**config.mk**
```make
export PLATFORM = asap7
export DESIGN_NAME = pe_result_collector
export DESIGN_NICKNAME = d
export VERILOG_FILES = /design/src/rtl/pe_result_collector.sv
export SDC_FILE = /design/constraint.sdc
export NUM_CORES = 1
export LEC_CHECK = 0
export CAP_MARGIN = 10
export CORE_MARGIN = 2
export CORE_UTILIZATION = 57
export CORNER = WC
export CTS_CLUSTER_DIAMETER = 50
export CTS_CLUSTER_SIZE = 16
export DETAILED_ROUTE_END_ITERATION = 8
export DONT_BUFFER_PORTS = 1
export GPL_ROUTABILITY_DRIVEN = 1
export PLACE_DENSITY = 0.78
export SYNTH_ARGS = -nofsm -noshare
export SYNTH_HDL_FRONTEND = slang
export SYNTH_SLANG_ARGS = --single-unit
```
**constraint.sdc**
```tcl
# times in ps, capacitances in fF
create_clock -name clk -period 620 [get_ports clk]
set_input_delay 31 -clock clk [delete_from_list [all_inputs] [get_ports clk]]
set_output_delay 31 -clock clk [all_outputs]
set_load 2 [all_outputs]
```
**src/rtl/pe_result_collector.sv**
```systemverilog
// ============================================================================
// Module      : pe_result_collector
// Description : Packs PACK consecutive PE results into one word, queues the
//               words in a show-ahead FIFO and streams them out on valid/ready.
//               Drives stall back to the PE keep input so that results already
//               in flight cannot overflow the FIFO.
//               Optional statistics counters: define PE_COLLECT_STATS_EN.
// Revision    : 1.0 - initial release
// ============================================================================
`default_nettype none

module pe_result_collector #(
  parameter int para_int_bits  = 7,
  parameter int para_frac_bits = 9,
  parameter int PACK           = 4,
  parameter int DEPTH          = 8,
  parameter int AF_MARGIN      = 3
) (
  input  logic                                          clk,
  input  logic                                          rst_n,
  input  logic [para_int_bits+para_frac_bits-1:0]       res_data_i,
  input  logic                                          res_valid_i,
  input  logic                                          flush_i,
  output logic                                          stall_o,
  output logic [PACK*(para_int_bits+para_frac_bits)-1:0] m_data_o,
  output logic [PACK-1:0]                               m_mask_o,
  output logic                                          m_valid_o,
  input  logic                                          m_ready_i,
  output logic                                          overflow_o
`ifdef PE_COLLECT_STATS_EN
  ,
  output logic [15:0]                                   word_cnt_o,
  output logic [7:0]                                    drop_cnt_o
`endif
);

  localparam int DATA_W = para_int_bits + para_frac_bits;
  localparam int WORD_W = PACK * DATA_W;
  localparam int LW     = $clog2(PACK);
  localparam int PW     = $clog2(DEPTH);

  localparam logic [LW-1:0] c_LAST_LANE = LW'(PACK - 1);
  localparam logic [PW:0]   c_FULL      = (PW+1)'(DEPTH);
  localparam logic [PW:0]   c_STALL_TH  = (PW+1)'(DEPTH - AF_MARGIN);

  // --------------------------------------------------------------------------
  // Pack stage
  // --------------------------------------------------------------------------
  logic [LW-1:0]     lane_cnt_q, lane_cnt_d;
  logic [WORD_W-1:0] buf_q, buf_d;

  logic [WORD_W-1:0] buf_wr;
  logic [LW:0]       lane_fill;
  logic              word_done;
  logic              push;
  logic [PACK-1:0]   push_mask;
  logic [WORD_W-1:0] push_data;

  always_comb begin
    buf_wr = buf_q;
    if (res_valid_i) begin
      buf_wr[int'(lane_cnt_q)*DATA_W +: DATA_W] = res_data_i;
    end

    // lane_fill counts lanes occupied once this cycle's result is included
    lane_fill = {1'b0, lane_cnt_q} + (LW+1)'(res_valid_i);
    word_done = res_valid_i && (lane_cnt_q == c_LAST_LANE);
    push      = word_done || (flush_i && (lane_fill != '0));

    push_mask = '0;
    push_data = '0;
    for (int i = 0; i < PACK; i++) begin
      push_mask[i] = ((LW+1)'(i) < lane_fill);
      if (push_mask[i]) begin
        push_data[i*DATA_W +: DATA_W] = buf_wr[i*DATA_W +: DATA_W];
      end
    end

    if (push) begin
      buf_d      = '0;
      lane_cnt_d = '0;
    end else begin
      buf_d      = buf_wr;
      lane_cnt_d = lane_fill[LW-1:0];
    end
  end

  always_ff @(posedge clk or negedge rst_n) begin
    if (!rst_n) begin
      lane_cnt_q <= '0;
      buf_q      <= '0;
    end else begin
      lane_cnt_q <= lane_cnt_d;
      buf_q      <= buf_d;
    end
  end

  // --------------------------------------------------------------------------
  // Word FIFO
  // --------------------------------------------------------------------------
  logic [WORD_W-1:0] data_mem_q [DEPTH];
  logic [PACK-1:0]   mask_mem_q [DEPTH];

  logic [PW-1:0] wr_ptr_q, wr_ptr_d;
  logic [PW-1:0] rd_ptr_q, rd_ptr_d;
  logic [PW:0]   count_q,  count_d;
  logic          stall_q,  stall_d;
  logic          overflow_q, overflow_d;

  logic pop;
  logic accept;
  logic drop;

  always_comb begin
    pop    = (count_q != '0) && m_ready_i;
    // A full FIFO still takes a word when the head leaves in the same cycle
    accept = push && ((count_q != c_FULL) || pop);
    drop   = push && !accept;

    wr_ptr_d   = accept ? wr_ptr_q + 1'b1 : wr_ptr_q;
    rd_ptr_d   = pop    ? rd_ptr_q + 1'b1 : rd_ptr_q;
    count_d    = count_q + (PW+1)'(accept) - (PW+1)'(pop);
    stall_d    = (count_d >= c_STALL_TH);
    overflow_d = overflow_q || drop;
  end

  always_ff @(posedge clk or negedge rst_n) begin
    if (!rst_n) begin
      wr_ptr_q   <= '0;
      rd_ptr_q   <= '0;
      count_q    <= '0;
      stall_q    <= 1'b0;
      overflow_q <= 1'b0;
    end else begin
      wr_ptr_q   <= wr_ptr_d;
      rd_ptr_q   <= rd_ptr_d;
      count_q    <= count_d;
      stall_q    <= stall_d;
      overflow_q <= overflow_d;
    end
  end

  // Storage has no reset; outputs are gated by m_valid so stale entries never show
  always_ff @(posedge clk) begin
    if (accept) begin
      data_mem_q[wr_ptr_q] <= push_data;
      mask_mem_q[wr_ptr_q] <= push_mask;
    end
  end

  assign m_valid_o  = (count_q != '0);
  assign m_data_o   = m_valid_o ? data_mem_q[rd_ptr_q] : '0;
  assign m_mask_o   = m_valid_o ? mask_mem_q[rd_ptr_q] : '0;
  assign stall_o    = stall_q;
  assign overflow_o = overflow_q;

`ifdef PE_COLLECT_STATS_EN
  // --------------------------------------------------------------------------
  // Statistics: popped words wrap, dropped words saturate
  // --------------------------------------------------------------------------
  logic [15:0] word_cnt_q, word_cnt_d;
  logic [7:0]  drop_cnt_q, drop_cnt_d;

  always_comb begin
    word_cnt_d = pop ? word_cnt_q + 16'd1 : word_cnt_q;
    drop_cnt_d = (drop && (drop_cnt_q != 8'hFF)) ? drop_cnt_q + 8'd1 : drop_cnt_q;
  end

  always_ff @(posedge clk or negedge rst_n) begin
    if (!rst_n) begin
      word_cnt_q <= '0;
      drop_cnt_q <= '0;
    end else begin
      word_cnt_q <= word_cnt_d;
      drop_cnt_q <= drop_cnt_d;
    end
  end

  assign word_cnt_o = word_cnt_q;
  assign drop_cnt_o = drop_cnt_q;
`endif

endmodule

`default_nettype wire

```
==> results.yml <==
floorplanning:
  design.core.area_um2: 722
  std_cell_rows: 99
  initial_utilization_pct: 58.0
  chipHeight_um: 31.1
  die_area_um2: 967
  x_dimension_of_the_die_um: 31.1
  io-pin-count: 92
timing:
  worst_pin_slew_ps: 246
  rsz0062_at_grt: "true"
  hold_ws_ps: 8.10
  setup_viols_final: 0
  maxSlewViolCount: 0
  maxClockFrequency_mhz: 1630
  timing.final.crit_share_pct: 99.2
  timing.clock.skew_ps: 13.2
  layout_setup_ws_ps: 5.11
  report.final.hold_viol_count: 0
  slew-limit-headroom_pct: 23.2
  final.min_clock_period_ps: 615
  totalNegativeSetupSlack_ps: 0
logic_synthesis:
  netlist-cell-type-count: 30
  synth_adder_area_share_pct: 0.0488
  synth.avg_cell_area_um2: 0.126
  synth-seq-area-share_pct: 43.5
  synthTopCellsByArea: "DFFHQNx1, AO21x1, OA211x2"
  post-synth-top-count-cell: "AO21x1"
  synth.yosys.warnings: 1
  postSynth.asyncResetShare_pct: 10.2
  synth_top_area_share_pct: 37.9
  synth_xor_area_share_pct: 0.345
  netlist_instances: 3332
  postSynthRegisterBits: 606
  combinational_family_with_the_most_area_after_synthesis: "compound AO/OA/AOI/OAI gates"
  synth_compound_gate_area_share_pct: 24.5
  yosys_most_used_dff: "DFFHQNx1"
  post_synth_and_or_nand_nor_area_fraction_pct: 21.9
  syn_area_um2: 418
  yosys-top-cells-count: "AO21x1, DFFHQNx1, NAND2x1"
  synthDominantAreaCellType: "DFFHQNx1"
route:
  detailroute.wirelength.m4_um: 1280
  drt-total-wl_um: 9340
  detailedRoute.firstPassIterationCount: 5
  drt_iter0_markers: 950
  post_detailed_route_wirelength_per_cell_um: 2.66
  drc: 0
  drtAntennaViolNets: 0
  routedLengthm2_um: 3140
  detailroute.via_count: 28600
  detail_route.vias_per_cell: 8.16
  wl_m3_um: 4680
worst_setup_path:
  type_of_the_worst_setup_path: "reg2out"
  slowest_delay_ps: 94
  worst_path_max_delay_cell: "DFFASRHQNx1"
  critPathMostFrequentCell: "OA211x2"
  critical_path.startpoint_type: "register"
  worst-path-max-fanout: 55
  timing.critical_path.cells: "BUFx6f, BUFx10, NAND2x1, OA211x2, OR3x1, OA211x2"
  worst-endpoint-required_ps: 589
  critical_path.top_delay_family: "buffers and inverters"
  cp_data_arrival_time_ps: 584
  critPathCaptureType: "output port"
  worst-path-buf-inv: 2
placed_design:
  preCtsSetupSlack_ps: 41.0
  dp_cells: 3379
  place.gp.congestion: 0.558
  dp.final_hpwl_um: 5400
  buffer_ports.inserted: 0
layout:
  n_antenna_cell: 0
  fin_cells: 3507
  nNetsFinal: 3266
  finish.utilization_pct: 59.6
  layout-drive-gt1-share_pct: 28.1
  syn_to_final_growth_pct: 2.76
clock_network:
  cts_inserted_buffers: 43
  clk_root_buffer_cell: "BUFx8"
  clock-sinks: 606
  cts_max_level: 2
  worstSkewPairLatency_ps: 138
  cts_max_path_buffers: 3
  cts_tree: "done"
  cts.reportedPaths.clkPinSlew_ps: 20
outcome:
  result_of_the_run: "completed"
global_route:
  global_route_wire_length_before_repair_um: 14100
  pin_count_of_the_biggest_net_entering_global_routing: 89
  grt_pass1_vias: 25700
  global_route_overflow: 0
  global_route.usage.total_pct: 11.3
power:
  vdd_drop_max_uv: 4570
  power_density_mw_per_mm2: 9940
  leakage_power_figure_nw: 5270
worst_hold_path:
  min-delay-path-class: "in2reg"
run:
  max_cap_violations: 0
cells by family (layout without fill, tap and decap cells):
| logic type | after synthesis | count (layout) |
|---|---|---|
| XOR/XNOR | 9 | 9 |
| adder cells (fa/ha/maj) | 1 | 1 |
| AND/OR/NAND/NOR | 1044 | 1044 |
| AO/OA/AOI/OAI | 1037 | 1037 |
| buffers and inverters | 634 | 500 |
| other | 1 | 62 |
| flip-flops | 606 | 606 |
timing repair:
item / CTS / global route
hold buffers: 65 / 0
endpoints found under the hold margin: 620 / 0
setup buffers: 2 / 0
cloned: 1 / 0
endpoints found under the setup margin: 62 / 61
worst reg2reg max path, stage delays in order (launching register included):
cell         delay, ps
DFFASRHQNx1        116
NOR2x1              30
OA21x2              51
OR3x1               54
INVx1               30
AO21x1              43
NAND2x1             26
FAx1                73
BUFx2               47
OR4x1               54
OA21x2              29
AO21x1              31
power by group:
part	total, W	switching (W)	leakage, nW	internal [W]
combinational	0.00189	0.000944	3310	0.000945
clock	0.000700	0.000313	314	0.000386
sequential	0.00168	0.000198	1640	0.00148
total	0.00428	0.00146	5270	0.00281
stage by stage:
stage / instance area [µm²] / power (W)
floorplan: 421 / 0.00345
global placement: 409 / 0.00354
detailed placement: 409 / 0.00357
CTS: 429 / 0.00427
global route: 430 / 0.00441
finish: 430 / 0.00428
registers in the layout, indices dropped and copies added, names as in the netlist:
signal      flops
mask_mem_q     32
lane_cnt_q      2
rd_ptr_q        3
wr_ptr_q        3
overflow_o      1
data_mem_q    512
stall_o         1
count_q         4
buf_q          48
final cells by class:
cell class,count,area [µm²]
fillers,3518,292
multi-input cells,2091,196
flip-flops and latches,606,182
clock buffers,60,14.8
repair buffers,149,14.3
inverters,290,12.8
well taps,248,7.23
tie cells,62,2.71
repair inverters,1,0.0583
cell usage in the layout (no fill, tap or decap), types with 3 or more instances in the layout:
cell type	count
OR4x1	4
XNOR2x2	8
BUFx6f	18
INVx1	287
OA211x2	306
OA21x2	156
BUFx10	3
AO21x2	6
OR5x1	4
BUFx2	104
NAND2x1	334
BUFx8	8
OR2x2	36
TIEHIx1	62
BUFx5	15
OAI21x1	17
NOR2x1	315
AND3x1	68
DFFHQNx1	544
BUFx4f	4
DFFASRHQNx1	62
BUFx3	15
OR3x1	92
BUFx16f	41
AND2x2	187
AO21x1	551
path summary, 6_finish.rpt:
path	startpoint	endpoint	slack (ps)	cells past startpoint
max	rd_ptr_q[0]	m_data_o[18]	5	6
min	res_data_i[11]	buf_q[43]	8	5
max reg2reg	lane_cnt_q[1]	stall_o	31	11
min reg2reg	mask_mem_q[3][0]	mask_mem_q[3][0]	77	1
max in group asynchronous	rst_n	buf_q[1]	547	5
min in group asynchronous	rst_n	buf_q[32]	15	5
layer usage:
layer  part of all wire (%)  vias to the layer above  GRT usage [%]
M7                        0                        -              0
M2                       34                    15600           26.0
M4                       14                      192           2.50
M1                        -                    10700              -
M3                       50                     2128           24.0
M6                    0.075                        0              0
M5                      2.6                        2           1.90
No activity file was read; power rests on OpenSTA's default activity.
